--- src/rtl/fsm_count_seq_if.sv ---
// Button/LED bundle for fsm_count_seq.
// The master side drives the active-low buttons and dir; the slave side (the sequencer) drives the outputs.
interface fsm_count_seq_if #(
  parameter int CNT_WIDTH = 4
);
  logic                 go_btn;
  logic                 stop_btn;
  logic                 dir;
  logic [CNT_WIDTH-1:0] led;
  logic                 done_sig;
  logic                 busy;

  modport master (
    output go_btn, stop_btn, dir,
    input  led, done_sig, busy
  );

  modport slave (
    input  go_btn, stop_btn, dir,
    output led, done_sig, busy
  );
endinterface

--- src/rtl/fsm_count_seq.sv ---
// Tick-paced Moore counting sequencer: go starts/pauses/resumes an up/down count, stop aborts it.
// Define FSM_COUNT_AUTORELOAD_EN to restart the count from DONE instead of returning to IDLE.
module fsm_count_seq #(
  parameter int CLK_DIV    = 1500000,
  parameter int CNT_WIDTH  = 4,
  parameter int MAX_COUNT  = 15,
  parameter int DONE_TICKS = 1
) (
  input  logic           clk,
  input  logic           rst_btn,
  fsm_count_seq_if.slave bus
);

  localparam int DIV_W = $clog2(CLK_DIV);
  localparam int DT_W  = (DONE_TICKS > 1) ? $clog2(DONE_TICKS) : 1;
  localparam logic [CNT_WIDTH-1:0] MAX_VAL   = CNT_WIDTH'(MAX_COUNT);
  localparam logic [DIV_W-1:0]     DIV_LAST  = DIV_W'(CLK_DIV - 1);
  localparam logic [DT_W-1:0]      DONE_LAST = DT_W'(DONE_TICKS - 1);

  typedef enum logic [2:0] {
    IDLE     = 3'd0,
    COUNTING = 3'd1,
    PAUSED   = 3'd2,
    DONE     = 3'd3
  } state_t;

  logic [DIV_W-1:0]     div;
  logic                 tick;
  logic                 go_s1, go_s2, go_prev;
  logic                 stop_s1, stop_s2, stop_prev;
  logic                 dir_s1, dir_s2;
  logic                 go_req, stop_req;
  logic                 go_hit, stop_hit;
  state_t               state, state_next;
  logic [CNT_WIDTH-1:0] led, led_next;
  logic [CNT_WIDTH-1:0] end_val;
  logic                 dir_lat, dir_lat_next;
  logic [DT_W-1:0]      done_cnt, done_cnt_next;

  assign tick = (div == DIV_LAST);

  always_ff @(posedge clk or negedge rst_btn) begin
    if (!rst_btn) begin
      div <= '0;
    end else if (tick) begin
      div <= '0;
    end else begin
      div <= div + DIV_W'(1);
    end
  end

  always_ff @(posedge clk or negedge rst_btn) begin
    if (!rst_btn) begin
      go_s1     <= 1'b1;
      go_s2     <= 1'b1;
      go_prev   <= 1'b1;
      stop_s1   <= 1'b1;
      stop_s2   <= 1'b1;
      stop_prev <= 1'b1;
      dir_s1    <= 1'b1;
      dir_s2    <= 1'b1;
    end else begin
      go_s1     <= bus.go_btn;
      go_s2     <= go_s1;
      go_prev   <= go_s2;
      stop_s1   <= bus.stop_btn;
      stop_s2   <= stop_s1;
      stop_prev <= stop_s2;
      dir_s1    <= bus.dir;
      dir_s2    <= dir_s1;
    end
  end

  // A press landing on the tick cycle itself is honoured by that tick rather than lost.
  assign go_hit   = go_req   | (go_prev   & ~go_s2);
  assign stop_hit = stop_req | (stop_prev & ~stop_s2);

  always_ff @(posedge clk or negedge rst_btn) begin
    if (!rst_btn) begin
      go_req   <= 1'b0;
      stop_req <= 1'b0;
    end else begin
      go_req   <= tick ? 1'b0 : go_hit;
      stop_req <= tick ? 1'b0 : stop_hit;
    end
  end

  always_ff @(posedge clk or negedge rst_btn) begin
    if (!rst_btn) begin
      state    <= IDLE;
      led      <= '0;
      dir_lat  <= 1'b0;
      done_cnt <= '0;
    end else begin
      state    <= state_next;
      led      <= led_next;
      dir_lat  <= dir_lat_next;
      done_cnt <= done_cnt_next;
    end
  end

  assign end_val = dir_lat ? '0 : MAX_VAL;

  always_comb begin
    state_next    = state;
    led_next      = led;
    dir_lat_next  = dir_lat;
    done_cnt_next = done_cnt;
    if (tick) begin
      case (state)
        IDLE: begin
          if (go_hit) begin
            state_next   = COUNTING;
            dir_lat_next = dir_s2;
            led_next     = dir_s2 ? MAX_VAL : '0;
          end
        end
        COUNTING: begin
          // Stop outranks go, and the end check precedes the step so led never wraps.
          if (stop_hit) begin
            state_next = IDLE;
            led_next   = '0;
          end else if (go_hit) begin
            state_next = PAUSED;
          end else if (led == end_val) begin
            state_next    = DONE;
            done_cnt_next = '0;
          end else begin
            led_next = dir_lat ? (led - CNT_WIDTH'(1)) : (led + CNT_WIDTH'(1));
          end
        end
        PAUSED: begin
          if (stop_hit) begin
            state_next = IDLE;
            led_next   = '0;
          end else if (go_hit) begin
            state_next = COUNTING;
          end
        end
        DONE: begin
`ifdef FSM_COUNT_AUTORELOAD_EN
          if (stop_hit) begin
            state_next = IDLE;
            led_next   = '0;
          end else if (done_cnt == DONE_LAST) begin
            state_next = COUNTING;
            led_next   = dir_lat ? MAX_VAL : '0;
          end else begin
            done_cnt_next = done_cnt + DT_W'(1);
          end
`else
          if (done_cnt == DONE_LAST) begin
            state_next = IDLE;
            led_next   = '0;
          end else begin
            done_cnt_next = done_cnt + DT_W'(1);
          end
`endif
        end
        default: begin
          state_next = IDLE;
          led_next   = '0;
        end
      endcase
    end
  end

  assign bus.led      = led;
  assign bus.done_sig = (state == DONE);
  assign bus.busy     = (state == COUNTING) || (state == PAUSED);

endmodule

--- src/flat_wrapper.sv ---
// flat-port wrapper written by rule: the top's interface ports become plain ports
module fsm_count_seq_flat 
#(
  parameter int CLK_DIV    = 1500000,
  parameter int CNT_WIDTH  = 4,
  parameter int MAX_COUNT  = 15,
  parameter int DONE_TICKS = 1
)
  (clk, rst_btn, bus_go_btn, bus_stop_btn, bus_dir, bus_led, bus_done_sig, bus_busy);
  fsm_count_seq_if #(.CNT_WIDTH(CNT_WIDTH)) bus_i ();
  input  logic clk;
  input  logic rst_btn;
  input wire logic [$bits(bus_i.go_btn)-1:0] bus_go_btn;
  input wire logic [$bits(bus_i.stop_btn)-1:0] bus_stop_btn;
  input wire logic [$bits(bus_i.dir)-1:0] bus_dir;
  output wire logic [$bits(bus_i.led)-1:0] bus_led;
  output wire logic [$bits(bus_i.done_sig)-1:0] bus_done_sig;
  output wire logic [$bits(bus_i.busy)-1:0] bus_busy;
  assign bus_i.go_btn = bus_go_btn;
  assign bus_i.stop_btn = bus_stop_btn;
  assign bus_i.dir = bus_dir;
  assign bus_led = bus_i.led;
  assign bus_done_sig = bus_i.done_sig;
  assign bus_busy = bus_i.busy;
  fsm_count_seq #(.CLK_DIV(CLK_DIV), .CNT_WIDTH(CNT_WIDTH), .MAX_COUNT(MAX_COUNT), .DONE_TICKS(DONE_TICKS)) u_core (.clk(clk), .rst_btn(rst_btn), .bus(bus_i));
endmodule
--- config.mk ---
export PLATFORM = ihp-sg13g2
export DESIGN_NAME = fsm_count_seq_flat
export DESIGN_NICKNAME = d
export VERILOG_FILES = /design/src/rtl/fsm_count_seq_if.sv /design/src/rtl/fsm_count_seq.sv /design/src/flat_wrapper.sv
export SDC_FILE = /design/constraint.sdc
export NUM_CORES = 1
export LEC_CHECK = 0
export ABC_AREA = 1
export BUFFER_PORTS_ARGS = -buffer_cell sg13g2_buf_2
export CELL_PAD_IN_SITES_DETAIL_PLACEMENT = 1
export CELL_PAD_IN_SITES_GLOBAL_PLACEMENT = 1
export CORE_ASPECT_RATIO = 1.2
export CORE_MARGIN = 20
export CORE_UTILIZATION = 43
export DETAILED_ROUTE_END_ITERATION = 10
export GPL_TIMING_DRIVEN = 1
export PLACE_DENSITY_LB_ADDON = 0.1
export SKIP_CTS_REPAIR_TIMING = 1
export SYNTH_ARGS = -nofsm -noshare
export SYNTH_HDL_FRONTEND = slang
export SYNTH_SLANG_ARGS = --single-unit
--- constraint.sdc ---
create_clock -name clk -period 1.7 [get_ports clk]
set_clock_uncertainty 0.15 [all_clocks]
set_input_delay 0.085 -clock clk [delete_from_list [all_inputs] [get_ports clk]]
set_output_delay 0.085 -clock clk [all_outputs]
set_load 0.1 [all_outputs]
==> results of run 1 <==
==> routing by layer <==
| metal | track usage [%] | part of all wire (%) | vias to the layer above |
|---|---|---|---|
| Metal1 | - | - | 750 |
| Metal2 | 14.4 | 63 | 646 |
| Metal3 | 6.40 | 37 | 6 |
| Metal4 | 0 | 0.22 | 0 |
| Metal5 | 0 | 0 | - |
==> metrics by stage <==
step	area, sq um	setup slack (ps)
3_5_place_dp	3390	6.35
2_1_floorplan	3190	-92.9
3_3_place_gp	3390	121
6_report	3690	75.7
5_1_grt	3690	-51.6
4_1_cts	3560	-8.84
==> cells in the mapped netlist (all sizes together) <==
| cell | count | area share [%] |
|---|---|---|
| and2 | 2 | 0.57 |
| xor2 | 5 | 2.3 |
| nand4 | 3 | 1.0 |
| nor4 | 6 | 2.0 |
| a22oi | 4 | 1.4 |
| nand2b | 2 | 0.57 |
| inv | 35 | 6.0 |
| nand2 | 24 | 5.6 |
| buf | 1 | 0.23 |
| a21oi | 14 | 4.0 |
| dfrbpq | 38 | 58 |
| nand3b | 2 | 0.80 |
| nor3 | 18 | 6.0 |
| nand3 | 5 | 1.4 |
| nor2 | 12 | 2.7 |
| o21ai | 7 | 2.0 |
| nor2b | 6 | 1.8 |
| xnor2 | 7 | 3.2 |
==> power by group <==
part	total [uW]	switching (uW)	internal (uW)
combinational	24.1	14.0	10.0
clock	447	217	230
sequential	1200	1.96	1190
total	1670	233	1430
==> flip-flops by register name, summed over array words and instances, names as in the netlist <==
name and cells:
u_core.stop_s1 1, u_core.stop_prev 1, u_core.dir_s1 1, u_core.div 21, u_core.go_s2 1, u_core.go_prev 1
u_core.go_req 1, u_core.state 2, u_core.dir_s2 1, u_core.dir_lat 1, u_core.stop_s2 1, u_core.go_s1 1
u_core.bus.led 4, u_core.stop_req 1
==> final timing paths <==
path,cells after the start,slack [ps],end
min reg2reg,0,50,u_core.stop_s2
min,0,50,u_core.stop_s2
min in group asynchronous,2,290,u_core.div[12]
max reg2reg,11,80,u_core.div[20]
max in group asynchronous,4,650,u_core.go_s2
max,11,80,u_core.div[20]
==> worst max-delay path: cells and delay by family, from the launching register on <==
family	cells	cell delay [ps]
flops	1	190
simple gates	11	1160
==> layout by cell type (no fill, tap or decap), types with 3 or more instances in the layout <==
cell type,n
sg13g2_dlygate4sd3_1,4
sg13g2_dfrbpq_1,35
sg13g2_inv_1,37
sg13g2_buf_2,13
sg13g2_buf_1,23
sg13g2_nand3_1,5
sg13g2_nor3_1,13
sg13g2_nand2_1,23
sg13g2_xnor2_1,7
sg13g2_nor4_1,6
sg13g2_xor2_1,5
sg13g2_nand4_1,3
sg13g2_dfrbpq_2,3
sg13g2_a22oi_1,4
sg13g2_buf_4,9
sg13g2_nor2_1,12
sg13g2_a21oi_1,14
sg13g2_nor3_2,5
sg13g2_o21ai_1,7
sg13g2_nor2b_1,5
==> final cells by class <==
| class | instances | area, sq um |
|---|---|---|
| Fill cell | 488 | 3410 |
| Sequential cell | 38 | 1870 |
| Multi-Input combinational cell | 117 | 1140 |
| Timing Repair Buffer | 35 | 314 |
| Inverter | 35 | 191 |
| Clock buffer | 14 | 167 |
| Clock inverter | 2 | 10.9 |
==> cell families after synthesis <==
logic type,count (synthesis)
xor+xnor,12
flops,38
buf+inv,36
compound gates,25
simple gates,80
==> results.txt, run 1 <==
* Post-synthesis net count: 196
* Maximum fanout along the worst path: 4
- Cells along the critical path: nand2_2 -> nor3_2 -> nand4_1 -> nor3_2 -> nand3_1 -> nor3_2 -> nand3_1 -> nor3_2 -> nand2_1 -> nand2_1 -> nor2b_2
* Post-detailed-routing wire length: 5430 um
- Measured slew at the worst slew-check pin: 237 ps
* DR WL Metal3: 2020 um
- Top-level port count: 11
- The region available for standard cell placement spans 0.00710 sq mm.
- The count of nets left with antenna violations once routing finished came out at 0.
- The number of max-fanout violations in the final report was 0.
- Total congestion overflow: 0
* Cell at the slowest stage of the critical path: sg13g2_dfrbpq_2
- Timing would allow up to 616 MHz.
- Total chip power: 1670 uW
- The most numerous cell type found on the critical path is sg13g2_nor3_2.
- After detailed routing, the wire length on Metal2 is 3400 um.
- CTS Buf Count: 9
- The run finished with clean final reports.
* DIE HEIGHT: 134 um
- STA classifies the critical path startpoint as a flop.
- In the routed design, unresolved DRC markers number 0.
* Final sum of negative setup slack: 0 ps
- Post-synthesis register bit count: 38
- During placement, the flow inserted port buffers numbering 10.
* Largest net degree at the start of global routing: 9
* Clock root cell: sg13g2_buf_4
- Of the total synthesized cell area, the portion taken by XOR and XNOR cells is 5.46%.
* Maximum resistive drop on vdd: 3.47 mV
- # nets final: 241
* Post-detailed-placement half-perimeter wirelength: 4030 um
- For this run, the share of the core covered by cells in the final layout is 51.9%.
- Wire segments on Metal4 add up to 12 um in the final route.
* Ratio of total power to cell area: 452 mW/mm^2
* Initial cell density of the core: 44.9%
- In this run, the number of DRC markers left after iteration 0 of detailed routing was 54.
* Tap cell count: 0
* Simple-gate area share of the yosys netlist: 22.6%
- Dividing the detail-routed wire length by the instance count gives 22.5 um.
- Critical path startpoint: u_core.div[1]
* Max_cap viols: 0
* Number of distinct library cells after synthesis: 21
- The number of antenna violations at the first check in global routing came to 0.
- Setup violations remaining at the end of the flow were counted as 0.
- Synthesis produced a netlist whose cell count is 191.
- The die is 119 um wide.
- The tightest min-delay check is of the reg -> reg type.
- The via count of the first global-routing pass was 1372.
* Number of diodes added for antenna fixing: 0
* Post-synthesis mux area share: 0%
- Static Leakage: 0.205 uW
- Non-filler cells in the finished layout: 241
- On the final layout, the worst hold slack is 48.6 ps.
- The final-report max-slew violation count came to 0.
- Required time at the endpoint of the critical path: 1660 ps
* Number of detailed-routing iterations run before antenna repair: 4
- Worst Path Class, Setup: reg -> reg
* Vias: 1402
* GP Congestion: 0.458
- After synthesis, flip-flops and latches occupy 58.4% of the total area.
* Type of destination of the critical path: flop
- Dominant combinational cell family by area after synthesis: simple AND/OR/NAND/NOR gates
- Period Utilization, post-route: 95.5%
* Warning count from the yosys run: 1
- Sinks on the clock net: 38
- Avg Inst Size Synth: 16.7 sq um
- Total track usage: 4.92%
* Share of layout cells above drive strength 1: 13.3%
- The routed design could run at a clock period as short as 1620 ps.
* Area of the die: 0.0159 sq mm
* R2r startpoint: u_core.div[1]
- Startpoint of the worst hold path: u_core.stop_s1
- STA puts the critical path data arrival time at 1590 ps.
* Area growth from synthesis to layout: 15.6%
- Final hold violations: 0
* Clock insertion delay at the later pin of the skew report: 230 ps
- CTS built an H-tree with a depth of 3.
* Headroom to the max-slew limit: 90.5%
- After clock tree synthesis, the clock-pin slew on the worst setup and hold paths is 40 ps.
- Post-placement cell count: 215
- # rows: 24
- Critical path's largest stage delay: 190 ps
- Mapped Area: 0.00319 sq mm
- CTS tree: built
* Routed via count divided by cell count: 5.82
* Compound-gate portion of the synthesized area: 7.34%
- The first global-routing pass estimated 8450 um of wire.
- The clock passes through at most 2 buffers.
Power figures use the tool's default switching activity.
==> run 2, diff against run 1 <==
--- a/config.mk
+++ b/config.mk
@@ -6,7 +6,7 @@
 export NUM_CORES = 1
 export LEC_CHECK = 0
 export ABC_AREA = 1
-export BUFFER_PORTS_ARGS = -buffer_cell sg13g2_buf_2
+export BUFFER_PORTS_ARGS = -buffer_cell sg13g2_buf_4
 export CELL_PAD_IN_SITES_DETAIL_PLACEMENT = 1
 export CELL_PAD_IN_SITES_GLOBAL_PLACEMENT = 1
 export CORE_ASPECT_RATIO = 1.2
==> results.txt, run 2 (synthesis gave the netlist of run 1 again) <==
* Outcome: finished with violations
- Violated checks: negative setup slack
- Post-detailed-routing wire length: 5940 um (+9.3%)
- The filler-free cell count of the finished design came to 257 (+6.6%).
- Hold crit path type: reg -> reg
* Arrival @ worst endpoint: 1710 ps (+120 ps)
- The number of vias per cell after detailed routing was 5.63 (-3.1%).
* Measured slew at the worst slew-check pin: 233 ps (-4.10 ps)
- Number of flip-flops in the largest register: 21 (unchanged)
- Clock root cell: sg13g2_buf_4
- Max Fclk: 570 MHz (-7.5%)
- The total number of vias is 1448 (+3.3%).
* Area of the die: 0.0159 sq mm (unchanged)
- Ratio of total power to cell area: 430 mW/mm^2 (-5.0%)
- TritonCTS built the clock tree.
- The sink count of the clock tree came to 38 (unchanged).
- Cells along the critical path: nand2_2 -> buf_1 -> buf_1 -> buf_1 -> buf_1 -> buf_1 -> buf_1 -> buf_1 -> buf_1 -> buf_1 -> buf_1 -> buf_1 -> buf_1 -> buf_1 -> buf_1 -> buf_1 -> o21ai_1 -> nor2b_2
- The worst vdd rail ir drop is 3.12 mV (-10%).
* Share of layout cells above drive strength 1: 14.0% (+0.73 points)
* Share of power burned in registers: 71.8% (about the same)
- The number of design-rule violations left by the first detailed-router iteration is 66 (+22%).
- Area growth from synthesis to layout: 21.5%
- The largest registers in the layout are u_core.div: 21 flops, u_core.bus.led: 4 flops, u_core.state: 2 flops.
- The initial core utilization was 44.9% (unchanged).
* Final sum of negative setup slack: -122 ps (-122 ps)
* Worst hold slack: 46.3 ps (-2.33 ps)
- The maximum single-stage delay on the critical path is 200 ps (about the same).
- Vias in the first global route: 1388 (+1.2%)
* Fill cell count: 488 (unchanged)
- Switching pwr: 228 uW (-2.1%)
- The number of antenna violations at the first check in global routing came to 0 (unchanged).
* CTS clock-pin slew for the worst setup and hold paths: 40 ps (about the same)
- Setup repair after global routing could not meet its margin everywhere.
- Leaving out fill and tap cells, the most frequent cell in the layout is sg13g2_buf_1.
* Smallest setup slack after layout: -55.5 ps (-131 ps)
- Final hold violations: 0 (unchanged)
- The number of placed instances, taps included was 215 (unchanged).
* Number of max-fanout violations in the final report: 0 (unchanged)
- Clock insertion delay at the later pin of the skew report: 220 ps (about the same)
* Type of destination of the critical path: flop
- Cell at the slowest stage of the critical path: sg13g2_dfrbpq_2
- Tap cell count: 0 (unchanged)
- The number of H-tree branching levels came to 3 (unchanged).
* Required time at the endpoint of the critical path: 1650 ps (about the same)
- Proportion of power drawn by combinational gates: 1.6% (+0.2 points)
- The maximum number of pins on one net before global-route repair was 9 (unchanged).
- The final-report setup violation count was 5 (+5).
- The final-report max-slew violation count was 0 (unchanged).
* Width of the die: 119 um (unchanged)
* Post-detailed-placement half-perimeter wirelength: 4100 um (+1.7%)
- The count of boundary I/O pins is 11 (unchanged).
- The wire length per cell after detailed routing came to 23.1 um (+2.5%).
- The overall die height came to 134 um (unchanged).
- Largest reg by FF count: u_core.div
- Static Leakage: 0.193 uW (-5.9%)
- The global-route wire length before repair is 8600 um (+1.7%).
- Number of diodes added for antenna fixing: 0 (unchanged)
- The CTS buffer count was 9 (unchanged).
* Total track usage: 5.00% (+0.078 points)
* Commonest cells after routing, fill and taps aside: 39 x sg13g2_buf_1, 36 x sg13g2_inv_1, 35 x sg13g2_dfrbpq_1
- The max-capacitance violation count was 0 (unchanged).
- The design internal power was 1440 uW (+0.15%).
* Type of origin of the critical path: flop
- The number of buffers between clock root and the deepest sink was 2 (unchanged).
* Portion of total power attributed to the clock network: 26.6% (-0.2 points)
- The switching share of power came to 13.7% (-0.27 points).
* Final critical-path required period: 1760 ps (+131 ps)
- Headroom to the max-slew limit: 90.7% (+0.16 points)
- The net count reported at finish came to 257 (+6.6%).
- Final core utilization: 54.6% (+2.7 points)
* Total congestion overflow: 0 (unchanged)
- Drt drc: 0 (unchanged)
- The number of port buffers is 10 (unchanged).
- # rows: 24 (unchanged)
- Worst Path Class, Setup: reg -> reg
- The routability congestion estimate from global placement came to 0.458 (about the same).
* Period Utilization, post-route: 103% (+7.7 points)
* Standard cell core area: 0.00710 sq mm (unchanged)
- Remaining antenna violation count: 0 (unchanged)
- Cell mode on critical path: sg13g2_buf_1
- Number of detailed-routing iterations run before antenna repair: 4 (unchanged)
- The worst-path maximum fanout is 2 (-2).
[run 2: cell types whose count changed in the layout (fill, tap and decap cells not counted), sizes merged]
cell  delta
buf     +16
[run 2: layer usage]
metal | GRT usage [%] | up-vias | wire, um
Metal4 | 0 | 0 | 131
Metal1 | - | 778 | -
Metal2 | 14.5 | 653 | 3710
Metal5 | 0 | - | 0
Metal3 | 6.63 | 17 | 2100
[run 2: path summary, 6_finish.rpt]
| kind | start | to | slack (ps) | cells past startpoint |
|---|---|---|---|---|
| setup / recovery | u_core.div[0] | u_core.div[3] | -60 | 18 |
| setup reg to reg | u_core.div[0] | u_core.div[3] | -60 | 18 |
| hold reg to reg | u_core.go_s1 | u_core.go_s2 | 50 | 0 |
| hold / removal | u_core.go_s1 | u_core.go_s2 | 50 | 0 |
| max in group asynchronous | rst_btn | u_core.stop_req | 660 | 4 |
| min in group asynchronous | rst_btn | u_core.div[20] | 280 | 2 |
[run 2: power groups by stage]
stage | registers, uW | logic (uW) | clock network [uW]
after global routing | 1190 | 28.7 | 498
after detailed placement | 1210 | 20.5 | 0
after global placement | 1210 | 19.7 | 0
after CTS | 1190 | 20.5 | 457
final | 1200 | 25.8 | 443
after floorplan | 1210 | 1.13 | 0
[run 2: worst max-delay path: cells and delay by family (launching register included)]
family	cells	cell delay [ps]
compound gates	1	100
buf+inv	15	980
flops	1	200
simple gates	2	200
[run 2: area by class of cell]
cell class / count / area [sq um] / area share [%]
Clock buffer: 14 / 167 / 4.31
Clock inverter: 2 / 10.9 / 0.281
Inverter: 35 / 192 / 4.96
Multi-Input combinational cell: 117 / 1150 / 29.7
Sequential cell: 38 / 1870 / 48.2
Timing Repair Buffer: 51 / 484 / 12.5
[run 2: metrics by stage]
step	setup WS, ps	cell area [sq um]	total power, uW
floorplan	-92.9	3190	1210
global placement	115	3440	1230
detailed placement	29.6	3440	1230
CTS	21.4	3620	1670
global route	-183	3870	1720
finish	-55.5	3870	1660
==> run 3, diff against run 2 <==
--- a/config.mk
+++ b/config.mk
@@ -5,7 +5,6 @@
 export SDC_FILE = /design/constraint.sdc
 export NUM_CORES = 1
 export LEC_CHECK = 0
-export ABC_AREA = 1
 export BUFFER_PORTS_ARGS = -buffer_cell sg13g2_buf_4
 export CELL_PAD_IN_SITES_DETAIL_PLACEMENT = 1
 export CELL_PAD_IN_SITES_GLOBAL_PLACEMENT = 1
==> results.txt, run 3 <==
- GP Congestion: 0.457 (-0.28%)
- More flip-flops sit in one register than any other, and that register is u_core.div.
- The largest registers in the layout are u_core.div: 21 flops, u_core.bus.led: 4 flops, u_core.state: 2 flops.
* Post-synthesis register bit count: 38 (unchanged)
- Smallest setup slack after layout: 183 ps (+239 ps)
- Clock root cell: sg13g2_buf_4
- Crit path depth: 7 (-11)
- Predominant post-synthesis flop cell: sg13g2_dfrbpq_1
- Fill cell count: 472 (-3.3%)
* DRT iter0 DRCs: 42 (-36%)
- The number of antenna violations at the first check in global routing was 0 (unchanged).
- The area inside the core boundary is 0.00710 sq mm (unchanged).
* Maximum fanout along the worst path: 5 (+3)
* Cell mode on critical path: sg13g2_nand4_1
* Routed via count divided by cell count: 6.03 (+7.1%)
- Most common cell after layout, fill and taps aside: sg13g2_dfrbpq_1
* Worst Path Class, Setup: reg -> reg
* Final hold violations: 0 (unchanged)
- Number of distinct library cells after synthesis: 27 (+29%)
* CTS tree: built
* Static Leakage: 0.213 uW (+10%)
- Number of max-fanout violations in the final report: 0 (unchanged)
- Most numerous cell types in the synthesized netlist: 38 x sg13g2_dfrbpq_1, 20 x sg13g2_nor2_1, 13 x sg13g2_nand2_1
- Routed length per placed instance: 24.0 um (+4.1%)
- The area share of the largest cell type after synthesis is 58.0% (-0.40 points).
* Area used by multi-input combinational logic: 0.00124 sq mm (+8.0%)
- The number of H-tree branching levels was 3 (unchanged).
- Warning count from the yosys run: 1 (unchanged)
* Maximum resistive drop on vdd: 3.19 mV (+2.3%)
- The number of design rule violations left after detail routing is 0 (unchanged).
- The clock network latency to the later pin of the worst-skew pair came to 230 ps (about the same).
* Vias in the first global route: 1342 (-3.3%)
- Among cell families on the critical path, the largest total delay comes from simple AND/OR/NAND/NOR gates.
- Vias: 1291 (-11%)
- The count of boundary I/O pins came to 11 (unchanged).
* Hold path depth: 0 (unchanged)
- Number of buffers between clock root and the deepest sink: 2 (unchanged)
* Final critical-path required period: 1520 ps (-239 ps)
- Type of destination of the critical path: flop
- Pre-CTS setup slack: 31.8 ps (+2.28 ps)
* # rows: 24 (unchanged)
- The aggregate negative setup slack came to 0 ps (+122 ps).
- Final setup viols: 0 (-5)
- The worst slew margin relative to its limit was 88.7% (-2.0 points).
- Walking the worst path, the cells encountered are nand4_1 -> buf_4 -> nor4_2 -> nor2b_2 -> nand4_1 -> xor2_1 -> nor2_2.
- Avg Inst Size Synth: 18.1 sq um (+8.6%)
- The share of layout cells above drive strength 1 was 12.6% (-1.4 points).
- The post-route antenna net violation count was 0 (unchanged).
* Area taken by flip-flops and latches: 0.00186 sq mm (-0.29%)
- The maximum number of pins on one net before global-route repair was 9 (unchanged).
- The flow ran to the end, and the final reports show no timing, DRC or antenna violations.
- Number of flip-flops in the largest register: 21 (unchanged)
- The final-report max-slew violation count came to 0 (unchanged).
- Sinks on the clock net: 38 (unchanged)
- Post-detailed-routing wire length: 5150 um (-13%)
- Post-synthesis net count: 182 (-7.1%)
- Unrepaired setup endpoints after global routing: false
- CTS Buf Count: 9 (unchanged)
- Of all cell types, the one taking the most synthesized area is sg13g2_dfrbpq_1.
* First-pass GRT wire length: 8330 um (-3.1%)
- Synthesized instance count: 177 (-7.3%)
* Port buffer count: 10 (unchanged)
- The count of buffer and inverter cells on the critical path was 1 (-14).
- Cell at the slowest stage of the critical path: sg13g2_dfrbpq_1
- Max Fclk: 659 MHz (+16%)
- The maximum single-stage delay on the critical path is 230 ps (+30 ps).
- The leftover overflow at the end of global routing came to 0 (unchanged).
- The global-route usage over all layers was 4.91% (-0.086 points).
- The overall die height is 135 um (+0.24%).
- The path class of the tightest hold or removal check is reg -> reg.
* Top-count cell post-synth: sg13g2_dfrbpq_1
- The slew at the pin with the worst max-slew slack came to 282 ps (+49.3 ps).
- Arrival @ worst endpoint: 1470 ps (-240 ps)
* Number of diodes added for antenna fixing: 0 (unchanged)
- Number of detailed-routing iterations run before antenna repair: 4 (unchanged)
- Post-detailed-placement half-perimeter wirelength: 3790 um (-7.5%)
* Area of the die: 0.0160 sq mm (+0.47%)
* Commonest cells after routing, fill and taps aside: 38 x sg13g2_dfrbpq_1, 20 x sg13g2_buf_4, 19 x sg13g2_nor2_1
- Period Utilization, post-route: 89.2% (-14 points)
* Largest cells by area after synthesis: sg13g2_dfrbpq_1 58%, sg13g2_xnor2_1 5.0%, sg13g2_nor2_1 4.5%
- The number of placed instances, taps included is 194 (-9.8%).
- The number of tap cells added at floorplan came to 0 (unchanged).
- Area growth from synthesis to layout: 14.4%
- The filler-free cell count of the finished design was 214 (-17%).
- CTS clock-pin slew for the worst setup and hold paths: 40 ps (about the same)
* Final core utilization: 51.7% (-2.8 points)
- The final non-filler cell area was 0.00367 sq mm (-5.2%).
- The max-capacitance violation count was 0 (unchanged).
- Mapped Area: 0.00321 sq mm (+0.68%)
- Width of the die: 119 um (+0.23%)
* Initial cell density of the core: 45.2% (+0.31 points)
- The required time reported for the critical path endpoint is 1660 ps (about the same).
- The proportion of synthesized chip area in sequential cells was 58.0% (-0.40 points).
- The power per standard cell area was 442 mW/mm^2 (+3.0%).
- The worst setup path is launched from a flop.
* # nets final: 219 (-15%)
* Post-placement cell area: 0.00342 sq mm (-0.69%)
* Worst Reg-to-Reg Cells: 7 (-11)
## run 3: cells by family after synthesis
family | Yosys count | synth area share (%)
AO/OA/AOI/OAI | 19 | 5.54
flip-flops | 38 | 58.0
AND/OR/NAND/NOR | 82 | 23.6
XOR/XNOR | 21 | 9.50
buffers and inverters | 17 | 3.34
## run 3: path summary, 6_finish.rpt
path	startpoint	end	slack, ps
worst max-delay path	u_core.div[1]	u_core.div[20]	180
worst min-delay path	u_core.stop_s1	u_core.stop_s2	50
worst max register to register	u_core.div[1]	u_core.div[20]	180
worst min register to register	u_core.stop_s1	u_core.stop_s2	50
max in group asynchronous	rst_btn	u_core.go_prev	600
min in group asynchronous	rst_btn	u_core.div[19]	280
## run 3: report_power, final
| part | switching, uW | internal [uW] | total, uW |
|---|---|---|---|
| Clock | 203 | 197 | 401 |
| Sequential | 1.98 | 1190 | 1200 |
| Combinational | 15.7 | 13.2 | 28.9 |
## run 3: worst reg2reg max path, stage by stage, from the launching register on
cell and delay, ps:
sg13g2_dfrbpq_1 230, sg13g2_nand4_1 150, sg13g2_buf_4 120, sg13g2_nor4_2 200, sg13g2_nor2b_2 210, sg13g2_nand4_1 160, sg13g2_xor2_1 130, sg13g2_nor2_2 50
## run 3: area by class of cell
type	instances	share of cell area, %
timing repair buffer	31	9.78
clock buffer	9	3.56
inverter	12	1.78
multi-input combinational	122	33.9
clock inverter	2	0.296
sequential	38	50.7
## run 3: routing by layer
layer	wire [um]	part of all wire, %	GRT usage, %	vias up
Metal5	0	0	0	-
Metal2	3110	60	13.8	580
Metal3	1980	38	6.81	12
Metal4	61	1.2	0	0
Metal1	-	-	-	699
## run 3: stage by stage
step	power (uW)	hold slack, ps
after floorplan	1210	-14.2
after global routing	1680	53.9
after CTS	1640	-188
after global placement	1230	34.2
final	1620	47.7
after detailed placement	1230	37.8
